$ cat src/rtl/ascii_write_queue.sv
// rtl/ascii_write_queue.sv - store queue from core MMIO into text-mode character RAM
// Optional drop statistics counter built only when ASCII_WQ_STATS_EN is defined.
module ascii_write_queue #(
  parameter int unsigned DEPTH  = 8,
  parameter int unsigned ADDR_W = 13,
  parameter int unsigned CHARS  = 4800
) (
  input  logic                       clk,
  input  logic                       rst,
  input  logic                       wr_en,
  input  logic [ADDR_W-1:0]          wr_addr,
  input  logic [31:0]                wr_data,
  output logic                       full,
  output logic                       empty,
  output logic [$clog2(DEPTH):0]     count,
  output logic                       overflow,
  input  logic                       ram_ready,
  output logic                       ram_we,
  output logic [ADDR_W-1:0]          ram_addr,
  output logic [7:0]                 ram_data,
  output logic [15:0]                drop_count
);

  localparam int PW = $clog2(DEPTH);
  localparam int CW = PW + 1;

  logic [ADDR_W-1:0] mem_addr [DEPTH];
  logic [7:0]        mem_data [DEPTH];
  logic [PW-1:0]     head;
  logic [PW-1:0]     tail;
  logic [CW-1:0]     count_n;
  logic              in_range;
  logic              push;
  logic              pop;
  logic              drop;
  logic              unused_hi;

  // Only the ASCII code byte is stored; the upper store bits are ignored.
  assign unused_hi = ^wr_data[31:8];

  assign in_range = ({{(32-ADDR_W){1'b0}}, wr_addr} < CHARS);
  // full/empty are the registered flags, so a store arriving while full is
  // dropped even when a pop happens on the same edge.
  assign push     = wr_en && in_range && !full;
  assign drop     = wr_en && (!in_range || full);
  assign pop      = ram_ready && !empty;

  always_comb begin
    count_n = count;
    case ({push, pop})
      2'b10:   count_n = count + 1'b1;
      2'b01:   count_n = count - 1'b1;
      default: count_n = count;
    endcase
  end

  always_ff @(posedge clk) begin
    if (push) begin
      mem_addr[tail] <= wr_addr;
      mem_data[tail] <= wr_data[7:0];
    end
  end

  always_ff @(posedge clk or posedge rst) begin
    if (rst) begin
      head     <= '0;
      tail     <= '0;
      count    <= '0;
      full     <= 1'b0;
      empty    <= 1'b1;
      overflow <= 1'b0;
      ram_we   <= 1'b0;
      ram_addr <= '0;
      ram_data <= '0;
    end else begin
      if (push) tail <= tail + 1'b1;
      if (pop)  head <= head + 1'b1;
      count    <= count_n;
      full     <= (count_n == CW'(DEPTH));
      empty    <= (count_n == '0);
      if (drop) overflow <= 1'b1;
      ram_we   <= pop;
      if (pop) begin
        ram_addr <= mem_addr[head];
        ram_data <= mem_data[head];
      end
    end
  end

`ifdef ASCII_WQ_STATS_EN
  logic [15:0] drops;

  always_ff @(posedge clk or posedge rst) begin
    if (rst) begin
      drops <= 16'd0;
    end else if (drop && drops != 16'hFFFF) begin
      drops <= drops + 16'd1;
    end
  end

  assign drop_count = drops;
`else
  assign drop_count = 16'd0;
`endif

endmodule

$ cat config.mk
export PLATFORM = asap7
export DESIGN_NAME = ascii_write_queue
export DESIGN_NICKNAME = d
export VERILOG_FILES = /design/src/rtl/ascii_write_queue.sv
export SDC_FILE = /design/constraint.sdc
export NUM_CORES = 1
export LEC_CHECK = 0
export BUFFER_PORTS_ARGS = -buffer_cell BUFx4_ASAP7_75t_R
export CAP_MARGIN = 20
export CORE_MARGIN = 1
export CORE_UTILIZATION = 42
export CORNER = WC
export DETAILED_ROUTE_END_ITERATION = 16
export SYNTH_ARGS = -nofsm -noshare
export SYNTH_HDL_FRONTEND = slang
export SYNTH_SLANG_ARGS = --single-unit
export TNS_END_PERCENT = 10
$ cat constraint.sdc
# times in ps, capacitances in fF
create_clock -name clk -period 1620 [get_ports clk]
set_clock_uncertainty 5 [all_clocks]
set_input_delay 324 -clock clk [delete_from_list [all_inputs] [get_ports clk]]
set_output_delay 324 -clock clk [all_outputs]
set_load 1 [all_outputs]
[After elaboration in Yosys (flattened, before gate mapping)]
Memories as Yosys holds them, arrays and structs flattened. A register that Yosys moved wholly into a read port is not among the register bits.
Cells that the tools add are included.
W data, S select, Z words.
Word-level totals
  register bits: 14
  latch bits: 0
  RAM bits: 168
  ROM bits: 0
  input port bits: 49
  output and inout port bits: 45
  memories: 2
Memories
  mem_addr: words 8, bits a word 13, rd ports 1, clocked after Yosys merged registers in 1, wr ports 1, RTL line 27  | logic [ADDR_W-1:0] mem_addr [DEPTH];
  mem_data: words 8, bits a word 8, rd ports 1, clocked after Yosys merged registers in 1, wr ports 1, RTL line 28  | logic [7:0] mem_data [DEPTH];
Operators by class
  $add $sub $neg: 4
  $mul: 0
  div/mod/pow operators: 0
  magnitude comparators: 1
  equality and inequality tests: 3
  shifts and indexed selects: 0
  muxes and demuxes: 3
  bitwise logic cells: 0
  reduce and logical (&&, ||, !) cells: 9
Operators by type and width (number)
  $lt A13 B13 Y1 const B: 1
  $pmux W4 S2: 1
  $add A3 B1 Y3 const B: 2
  $add A4 B1 Y4 const B: 1
  $eq A4 B4 Y1 const B: 1
  $logic_and A1 B1 Y1: 4
  $logic_not A4 Y1: 1
  $sub A4 B1 Y4 const B: 1
  $logic_not A1 Y1: 3
  $eq A2 B1 Y1 const B: 1
  $eq A2 B2 Y1 const B: 1
  $mux W1: 2
  $logic_or A1 B1 Y1: 1

[Logic depth before layout (Yosys ltp)]
Gate-level depths: netlist of run 1.
  depth in word-level cells: 6
  depth in mapped cells: 11
  gate-level depth less buffers: 8

[Worst setup path after synthesis of run 1]
OpenSTA, ideal clock, no wires.
  path type: input to register
  start point: input port ram_ready
  end point: register empty
  library setup time: 11.2 ps
  arrival: 810.7 ps
  data required time: 1603.8 ps
  slack: 793.1 ps
  cell stages on the path: 10
  buffers on the path: 3
  cell sequence: NAND2x1 -> INVx1 -> BUFx2 -> BUFx2 -> AND2x2 -> FAx1 -> AND4x1 -> OR4x1 -> OA211x2 -> BUFx2
On the way
  word-level cells in the longest chain between the ends: 4
RTL lines
  from (decl): RTL line 17  | input logic ram_ready,
  $logic_and A1 B1 Y1 *: RTL line 46  | assign pop = ram_ready && !empty;
  named net pop: RTL line 34  | logic pop;
  $eq A2 B1 Y1 / $eq A2 B2 Y1 (equally long branches): RTL line 50  | case ({push, pop})
  $pmux W4 S2 *: RTL line 50
  $logic_not A4 Y1 *: RTL line 80  | empty <= (count_n == '0);
  to (signal assigned): RTL line 80
  to (decl): RTL line 14  | output logic empty,
The timed path passes the listed nets; every way through them passes the cells marked *.
A chain may end at the register's enable or synchronous reset.

==> results by group, run 1 <==
Critical path
  • R2R depth: 7
  • Critical path, cell by cell: BUFx5 > BUFx5 > NAND2x1 > OA211x2 > OR3x1 > AND3x1 > AO21x1
  • Critical Path Most Common Cell: BUFx5
  • Critical path capture point type: register
  • CP required: 1745 ps
  • Crit Path Category: register to register
  • CP max-delay cell: DFFASRHQNx1
  • FF-to-FF setup slack: 825 ps
  • Crit path launch type: register
  • Max Fanout on Critical Path: approximately 90
  • CP arrival: around 900 ps
  • CP peak stage delay: between 150 and 200 ps

Floorplanning
  • Core Region: roughly 330 um2
  • Die width: approximately 20 um
  • Num rows: 67
  • Floorplan die height: about 20 um
  • Initial Utilization: 42.4%
  • I/O pins: 94
  • Die ar.: roughly 410 um2

Place
  • Buffers on Ports: 53
  • Gpl congestion: about 0.54
  • Placement Setup Slack: approximately 700 ps
  • DP Wirelength: roughly 1700 um
  • Placed Instances: between 1k and 1.5k

Timing
  • Final period util: between 40% and 50%
  • Sum of negative setup slack: 0 ps
  • RSZ-0062 raised after global routing: false
  • Final Hold Viols: 0
  • WHS: 91.4 ps
  • Min Tclk post-route: a little under 800 ps
  • Final worst setup slack: about 820 ps
  • Max Freq: 1.26 GHz
  • Rel. slew slack: between 10% and 20%
  • Count of final setup violators: 0
  • Slew Viols, Final: 0
  • Slew @ Worst Pin: 273 ps

Global route
  • Total track usage: roughly 8.5%
  • First-pass GRT wire length: between 4000 and 5000 um
  • Total congestion overflow: 0
  • Vias in the first global route: roughly 8k
  • Pin count of the biggest net entering global routing: 90

Drt
  • DR WL/cell: 2.28 um
  • Vias: around 9.4k
  • WL final: between 2000 and 3000 um
  • DRC viols: 0
  • Initial drt markers: ~170
  • DRT Pass-1 Iters: 4
  • Post-route ant nets: 0
  • Via density: ~7.3

CTS
  • Post-CTS sizing: 0
  • CTS hold repair buffers: 0
  • # H-tree levels: 1
  • TritonCTS clock tree: built
  • Clock Sinks: 203
  • Clock Pin Slew Worst Setup and Hold Paths: roughly 22 ps
  • Clock Latency Late Sink: about 140 ps
  • Root Driver: BUFx4
  • CTS max path bufs: 3
  • Setup bufs post-CTS: 0
  • Num CTS Buffers: 26

Run status
  • Outcome: complete, no violations

Power
  • Internal power of the cells: 0.000428 W
  • Power density over the cells: roughly 4200 nW/um2
  • Reg power frac: between 40% and 50%
  • Pleak: ~1500 nW
  • Logic pwr share: a little over two fifths
  • Clock share of power: between 10% and 20%
  • Total Power: 0.000631 W
  • Max VDD drop: between 0.0009 and 0.001 V
  • Net Sw Power: 0.000201 W
  • Switch share: 31.8%

Logic synthesis
  • Cell taking the most area after synthesis: DFFHQNx1
  • Cell Area, Synth: around 140 um2
  • Most common cell in the netlist: DFFHQNx1
  • Largest cells by area after synthesis: DFFHQNx1 (35%), AO21x1 (9.6%), DFFASRHQNx1 (9.5%), NAND2x1 (8.2%), OA211x2 (7.2%)
  • Post-synthesis sequential element count: slightly above 200
  • Avg Inst Size Synth: around 0.13 um2
  • Sequential area share after synthesis: between 40 and 50%
  • Yosys warns: 1
  • Post-synth top cells: DFFHQNx1 (168), AO21x1 (152), NAND2x1 (130), INVx1 (126), NOR2x1 (88)
  • FFs w/ async S/R, synth: 17.2%
  • Post-synthesis simple-gate area fraction: 22.9%
  • Top_reg_cell synth: DFFHQNx1
  • Cells after synthesis: between 1k and 1.5k
  • Compound-Gate Fraction of Synth Area: approximately a fifth
  • Number of distinct library cells after synthesis: 30
  • Largest family of logic cells by synthesized area: simple AND/OR/NAND/NOR gates
  • Share of the synthesized area in the top cell type: a little over a third
  • XOR/XNOR Fraction of Synth Area: less than 1%
  • Adder-cell share of the synthesized area: less than 1%

Cells and area
  • Antenna Cells: 0
  • Filler Cell Count: roughly 1.7k
  • P&R area growth vs syn: 7.31%
  • Final std cells w/o fill: about 1.3k
  • Share of cells above drive strength 1: approximately a quarter
  • Nets: between 1k and 1.5k

Flow run
  • Max-cap violations: 0

Hold path
  • Worst hold stages: 2
  • Worst hold path class: register to register
==> area by class of cell <==
class | instances | area (um2) | area share (%)
Sequential cell | 203 | 62.3 | 41.7
Multi-Input combinational cell | 647 | 61.8 | 41.4
Timing Repair Buffer | 73 | 6.95 | 4.66
Clock buffer | 48 | 6.47 | 4.34
Inverter | 126 | 5.55 | 3.72
Tap cell | 134 | 3.91 | 2.62
Tie cell | 51 | 2.23 | 1.50
==> routing by layer <==
layer / wire, um / GRT usage, %
M2: 1330 / 22.0
M3: 1270 / 15.6
M7: 0 / 0
M6: 0 / 0
M4: 256 / 2.46
M5: 69 / 1.64
==> path summary, 6_finish.rpt <==
check                               start        endpoint
min reg2reg                mem_data[5][4]  mem_data[5][4]
max reg2reg                       head[0]     ram_addr[7]
max in group asynchronous             rst    ram_addr[10]
max                               head[0]     ram_addr[7]
min in group asynchronous             rst     ram_data[1]
min                        mem_data[5][4]  mem_data[5][4]
==> placed cells by master, fill, tap and decap left out, types with 3 or more instances in the layout <==
master / Yosys / layout
BUFx2: 78 / 30
INVx1: 126 / 123
XNOR2x2: 6 / 6
AND4x1: 44 / 44
TIELOx1: 1 / 16
INVx2: 0 / 3
DFFHQNx1: 168 / 168
NOR2x1: 88 / 88
AND3x1: 26 / 26
BUFx4: 0 / 59
AO21x1: 152 / 152
OR3x1: 51 / 51
TIEHIx1: 1 / 35
BUFx4f: 0 / 5
AND2x2: 4 / 4
OA21x2: 43 / 43
OA211x2: 86 / 86
DFFASRHQNx1: 35 / 35
NAND2x1: 130 / 130
BUFx8: 0 / 24
==> registers in the layout (all words and copies together) (netlist names), 3 cells and up <==
signal and count:
mem_addr 104, mem_data 64, ram_addr 13, ram_data 8
count 4, head 3, tail 3
==> critical path: cells and delay by family, from the launching register on <==
kind,cells,cell delay [ps]
buffers and inverters,2,315
flip-flops,1,194
AO/OA/AOI/OAI,2,100
AND/OR/NAND/NOR,3,105
==> metrics by stage <==
stage          util [%]  area, um2
2_1_floorplan         -        141
3_3_place_gp       43.5        143
3_5_place_dp       43.5        143
4_1_cts            45.5        149
5_1_grt            45.5        149
6_report           45.5        149
==> cell families (layout without fill, tap and decap cells) <==
| family | Yosys count | in the layout |
|---|---|---|
| compound gates | 289 | 289 |
| flops | 203 | 203 |
| fa+ha+maj | 1 | 1 |
| simple gates | 351 | 351 |
| other cells | 2 | 51 |
| buf+inv | 234 | 247 |
| xor+xnor | 6 | 6 |
==> power by group through the flow <==
| stage | logic (W) | registers [W] | clock network (W) |
|---|---|---|---|
| 2_1_floorplan | 0.000239 | 0.000261 | 0 |
| 3_3_place_gp | 0.000268 | 0.000267 | 0 |
| 3_5_place_dp | 0.000269 | 0.000267 | 0 |
| 4_1_cts | 0.000270 | 0.000263 | 0.0000987 |
| 5_1_grt | 0.000285 | 0.000267 | 0.000103 |
| 6_report | 0.000270 | 0.000263 | 0.0000973 |
No activity file was read; power rests on OpenSTA's default activity.
==> inputs of run 2 (changes only) <==
Clock period 1620 ps to 800 ps, I/O delays scaled along.
==> run 2 against run 1 <==
  * Non-clock buffer count grew 4
  * Sequential share of layout area hardly changed
  * Sequential cell count unchanged
  * Die area stayed put
  * Via count shrank 2.3%
  * Wire length shrank 2.0%
  * First-iteration DRC count is 5.2% lower
  * Critical endpoint is now mem_data[2][1]
  * Highest routed layer unchanged
==> results by group, run 2 (synthesis results as in run 1) <==
Power
  • Logic pwr share: 43.3%
  • Pleak: between 1500 and 2000 nW
  • Max VDD drop: around 0.0018 V
  • Net Sw Power: around 0.00040 W
  • Reg power frac: 41.9%
  • Power density over the cells: between 8000 and 9000 nW/um2
  • Switch share: about a third
  • Internal power of the cells: around 0.00086 W
  • Clock share of power: 14.8%

Drt
  • Initial drt markers: about 170
  • DRC viols: 0
  • DR WL/cell: between 2 and 2.5 um
  • DRT Pass-1 Iters: 4
  • Via density: between 7 and 8
  • WL final: between 2000 and 3000 um
  • Vias: 9205
  • Post-route ant nets: 0

Timing
  • Final period util: between 60% and 70%
  • Final Hold Viols: 0
  • Count of final setup violators: 0
  • Rel. slew slack: 27.8%
  • Sum of negative setup slack: 0 ps
  • Max Freq: approximately 1.9 GHz
  • Slew Viols, Final: 0
  • RSZ-0062 raised after global routing: false
  • Slew @ Worst Pin: ~230 ps
  • Min Tclk post-route: 539 ps

Critical path
  • Critical path, cell by cell: INVx1 > AOI211x1 > AND3x1 > BUFx5 > NOR2x1 > AO21x1
  • CP peak stage delay: around 140 ps
  • R2R depth: 6
  • Levels on crit path: 6
  • Crit Path Category: register to register
  • FF-to-FF setup slack: around 260 ps
  • CP max-delay cell: AND3x1
  • Crit path launch type: register
  • CP startpoint: full
  • Max Fanout on Critical Path: 22
  • CP required: approximately 900 ps
  • Worst path bufs/invs: 2
  • CP Capture Point: mem_data[2][1]
  • Worst R2R Start: full
  • Delay-heaviest family, CP: simple AND/OR/NAND/NOR gates
  • CP arrival: ~670 ps
  • Reg-to-Reg End: mem_data[2][1]
  • Critical path capture point type: register

Cells and area
  • Largest register FFs: roughly 100
  • Most frequent cells in the layout: DFFHQNx1 (168), AO21x1 (152), NAND2x1 (130), INVx1 (123), NOR2x1 (88)
  • Share of cells above drive strength 1: a little under a quarter
  • Nets: 1182
  • Commonest non-fill, non-tap cell in the layout: DFFHQNx1
  • P&R area growth vs syn: 7.43%
  • Top reg by flops: mem_addr
  • Top flop regs: mem_addr: 104 flops, mem_data: 64 flops, ram_addr: 13 flops
  • Antenna Cells: 0
  • Filler Cell Count: about 1.7k
  • Post-layout util: 45.5%

Floorplanning
  • I/O pins: between 90 and 100
  • Core Region: between 300 and 400 um2
  • Initial Utilization: a little over two fifths
  • Die width: about 20 um
  • Num rows: 67
  • Die ar.: 408 um2
  • Floorplan die height: ~20 um

Global route
  • Total track usage: under 10%
  • Total congestion overflow: 0
  • First-pass GRT wire length: between 4000 and 5000 um
  • Vias in the first global route: ~8.2k
  • Pin count of the biggest net entering global routing: 63
  • M3 Use GR: 15.7%
  • M4 Use GR: under 10%
  • Top Usage Layer GRT: M2
  • Grt M2 use: a little over a fifth

CTS
  • CTS hold repair buffers: 0
  • TritonCTS clock tree: built
  • CTS max path bufs: 3
  • Root Driver: BUFx4
  • Clock Latency Late Sink: ~140 ps
  • Clock Pin Slew Worst Setup and Hold Paths: roughly 25 ps
  • Post-CTS sizing: 0
  • Setup bufs post-CTS: 0
  • Clock Sinks: 203
  • # H-tree levels: 1
  • Num CTS Buffers: 26

Hold path
  • Worst hold path class: input pin to asynchronous set/reset pin

Place
  • Buffers on Ports: 53
  • Gpl congestion: about 0.54
  • DP Wirelength: around 1800 um

Flow run
  • Max-cap violations: 0

Run status
  • Outcome: complete, no violations
==> run 2: changes by cell type in the layout (fill, tap and decap cells not counted) <==
cell    previous run  this run
BUFx10             1         0
BUFx2             30        27
BUFx3              0         3
BUFx4             59        58
BUFx4f             5         3
BUFx5              2         4
BUFx6f             0         3
==> run 2: area by class of cell <==
| type | count | area [um2] | share of cell area (%) |
|---|---|---|---|
| Inverter | 126 | 5.55 | 3.72 |
| Multi-Input combinational cell | 647 | 61.8 | 41.4 |
| Clock buffer | 45 | 6.01 | 4.02 |
| Timing Repair Buffer | 77 | 7.60 | 5.09 |
| Tap cell | 134 | 3.91 | 2.62 |
| Sequential cell | 203 | 62.3 | 41.7 |
| Tie cell | 51 | 2.23 | 1.49 |
==> run 2: layer usage <==
metal  part of all wire [%]  wire length [um]
M4                      9.4               269
M3                       44              1280
M2                       44              1260
M7                        0                 0
M5                      2.1                60
M6                        0                 0
==> run 2: through the flow <==
stage	area (um2)	total power, W	std cells	setup WS, ps	hold slack, ps
floorplan	141	0.00101	1135	137	89.2
global placement	143	0.00108	1238	138	91.1
detailed placement	143	0.00108	1238	135	91.3
CTS	149	0.00127	1283	261	60.4
global route	149	0.00131	1283	239	55.0
finish	149	0.00126	1283	261	58.7
==> run 2: power groups by stage <==
stage / clock [W] / sequential [W] / combinational [W]
after detailed placement: 0 / 0.000537 / 0.000548
after global placement: 0 / 0.000537 / 0.000544
final: 0.000187 / 0.000529 / 0.000547
after global routing: 0.000198 / 0.000536 / 0.000579
after floorplan: 0 / 0.000528 / 0.000483
after CTS: 0.000189 / 0.000530 / 0.000550
==> run 2: worst register-to-register path: cells and delay by family (launching register included) <==
family	cells	stage delay (ps)
buf+inv	2	136
simple gates	2	178
flops	1	93
compound gates	2	119
==> run 2: worst min-delay path by stage <==
| stage | start | to |
|---|---|---|
| 2_1_floorplan | mem_addr[5][0] | mem_addr[5][0] |
| 3_3_place_gp | mem_addr[5][11] | mem_addr[5][11] |
| 3_5_place_dp | mem_addr[5][11] | mem_addr[5][11] |
| 4_1_cts | wr_addr[5] | mem_addr[6][5] |
| 5_1_grt | wr_addr[5] | mem_addr[6][5] |
| 6_report | rst | ram_data[3] |
==> inputs of run 3 (changes only) <==
Clock period 800 ps to 530 ps, I/O delays scaled along.
==> run 3 against run 2 <==
  * Sequential share of layout area shrank 0.91 points
  * Die area did not move
  * Critical path depth increased by 1
  * Largest cell class unchanged
==> results by group, run 3 (synthesis results as in run 1) <==
Cells and area
  • Fin area: between 150 and 200 um2
  • P&R area growth vs syn: 9.84%
  • Top reg by flops: mem_addr
  • Share of cells above drive strength 1: 25.4%
  • Antenna Cells: 0
  • Commonest non-fill, non-tap cell in the layout: DFFHQNx1
  • Largest register FFs: ~100
  • Most frequent cells in the layout: DFFHQNx1 (168), AO21x1 (152), NAND2x1 (129), INVx1 (123), NOR2x1 (88)
  • Nets: ~1.2k
  • Top flop regs: mem_addr: 104 flops, mem_data: 64 flops, ram_addr: 13 flops
  • Final std cells w/o fill: 1313

Timing
  • Slew Viols, Final: 0
  • Count of final setup violators: 0
  • Final period util: 92.6%
  • Final Hold Viols: 0
  • RSZ-0062 raised after global routing: false
  • Rel. slew slack: 44.4%
  • Min Tclk post-route: between 400 and 500 ps
  • Slew @ Worst Pin: 178 ps
  • Max Freq: between 2 and 2.5 GHz
  • Final worst setup slack: 39.2 ps

Critical path
  • CP max-delay cell: DFFASRHQNx1
  • Delay-heaviest family, CP: simple AND/OR/NAND/NOR gates
  • CP peak stage delay: a little over 100 ps
  • Max Fanout on Critical Path: 3
  • Worst path bufs/invs: 0
  • Crit path launch type: register
  • Crit Path Category: register to register
  • CP required: about 660 ps
  • CP arrival: around 620 ps
  • Critical path capture point type: register
  • Critical path, cell by cell: NAND2x1 > AO221x1 > AND2x2 > FAx1 > AND4x1 > OR4x1 > OA211x2

CTS
  • TritonCTS clock tree: built
  • Post-CTS sizing: 0
  • CTS max path bufs: 3
  • Setup bufs post-CTS: 0
  • # H-tree levels: 1
  • CTS hold repair buffers: 1
  • Num CTS Buffers: 26
  • Root Driver: BUFx4
  • Clock Pin Slew Worst Setup and Hold Paths: around 24 ps
  • Clock Latency Late Sink: between 100 and 150 ps
  • Clock Sinks: 203

Floorplanning
  • Num rows: 67
  • Floorplan die height: 20.2 um
  • Initial Utilization: a little over two fifths
  • Die width: approximately 20 um
  • Core Region: between 300 and 400 um2
  • I/O pins: 94
  • Die ar.: approximately 400 um2

Global route
  • Total track usage: between 8 and 9%
  • Total congestion overflow: 0
  • Vias in the first global route: 8124
  • Pin count of the biggest net entering global routing: 54
  • First-pass GRT wire length: approximately 4300 um

Place
  • Gpl congestion: roughly 0.55
  • Placement Setup Slack: -26.1 ps
  • Placed instance area: 146 um2
  • Placed Instances: 1265
  • DP Wirelength: approximately 1800 um
  • Buffers on Ports: 53

Power
  • Power density over the cells: approximately 13000 nW/um2
  • Total Power: about 0.0019 W
  • Pleak: ~1600 nW
  • Max VDD drop: around 0.0037 V

Drt
  • DRC viols: 0
  • M3 Wirelength: between 1000 and 1500 um
  • WL final: approximately 2800 um
  • DR WL/cell: 2.11 um
  • DR WL M4: approximately 220 um
  • Via density: 7.07
  • Initial drt markers: slightly below 300
  • DRT Pass-1 Iters: 4
  • Post-route ant nets: 0
  • Wl on M2: 1260 um
  • Vias: a little over 9k

Flow run
  • Max-cap violations: 0

Hold path
  • Worst hold path class: input pin to register

Run status
  • Outcome: complete, no violations
==> run 3: cell types whose count changed in the layout (fill, tap and decap cells not counted), sizes merged <==
cell  change
BUF      +29
INV       +1
==> run 3: path summary, 6_finish.rpt <==
kind / startpoint / to / slack [ps] / depth (start not counted)
worst max-delay path: full / full / 39 / 7
max in group asynchronous: rst / count[1] / 384 / 4
worst min-delay path: wr_addr[2] / mem_addr[0][2] / 14 / 2
min in group asynchronous: rst / ram_addr[2] / 18 / 3
worst max register to register: full / full / 39 / 7
worst min register to register: mem_addr[5][1] / mem_addr[5][1] / 92 / 2
==> run 3: metal layers <==
metal | global-route usage (%) | share of wire (%) | up-vias
M7 | 0 | 0 | -
M6 | 0 | 0 | 0
M5 | 1.66 | 2.4 | 0
M4 | 1.82 | 7.8 | 66
M3 | 15.2 | 44 | 414
M2 | 21.1 | 45 | 5110
M1 | - | - | 3697
==> run 3: layout make-up <==
class | instances | area (um2)
Clock buffer | 45 | 6.30
Clock inverter | 1 | 0.0729
Fill cell | 1772 | 176
Inverter | 126 | 5.55
Multi-Input combinational cell | 647 | 61.9
Sequential cell | 203 | 62.3
Tap cell | 134 | 3.91
Tie cell | 51 | 2.23
Timing Repair Buffer | 106 | 10.5
==> run 3: report_power, final <==
group	internal [W]	switching (W)	leakage, nW
clock network	0.000170	0.000124	114
logic	0.000461	0.000371	884
registers	0.000684	0.000113	607
==> run 3: metrics by stage <==
| step | TNS (ps) | util (%) | hold slack [ps] |
|---|---|---|---|
| finish | 0 | 46.5 | 14.0 |
| global route | 0 | 46.5 | 1.82 |
| CTS | 0 | 46.5 | 3.71 |
| detailed placement | -109 | 44.5 | 90.9 |
| global placement | -73.9 | 44.5 | 91.0 |
| floorplan | -62.6 | - | 89.2 |
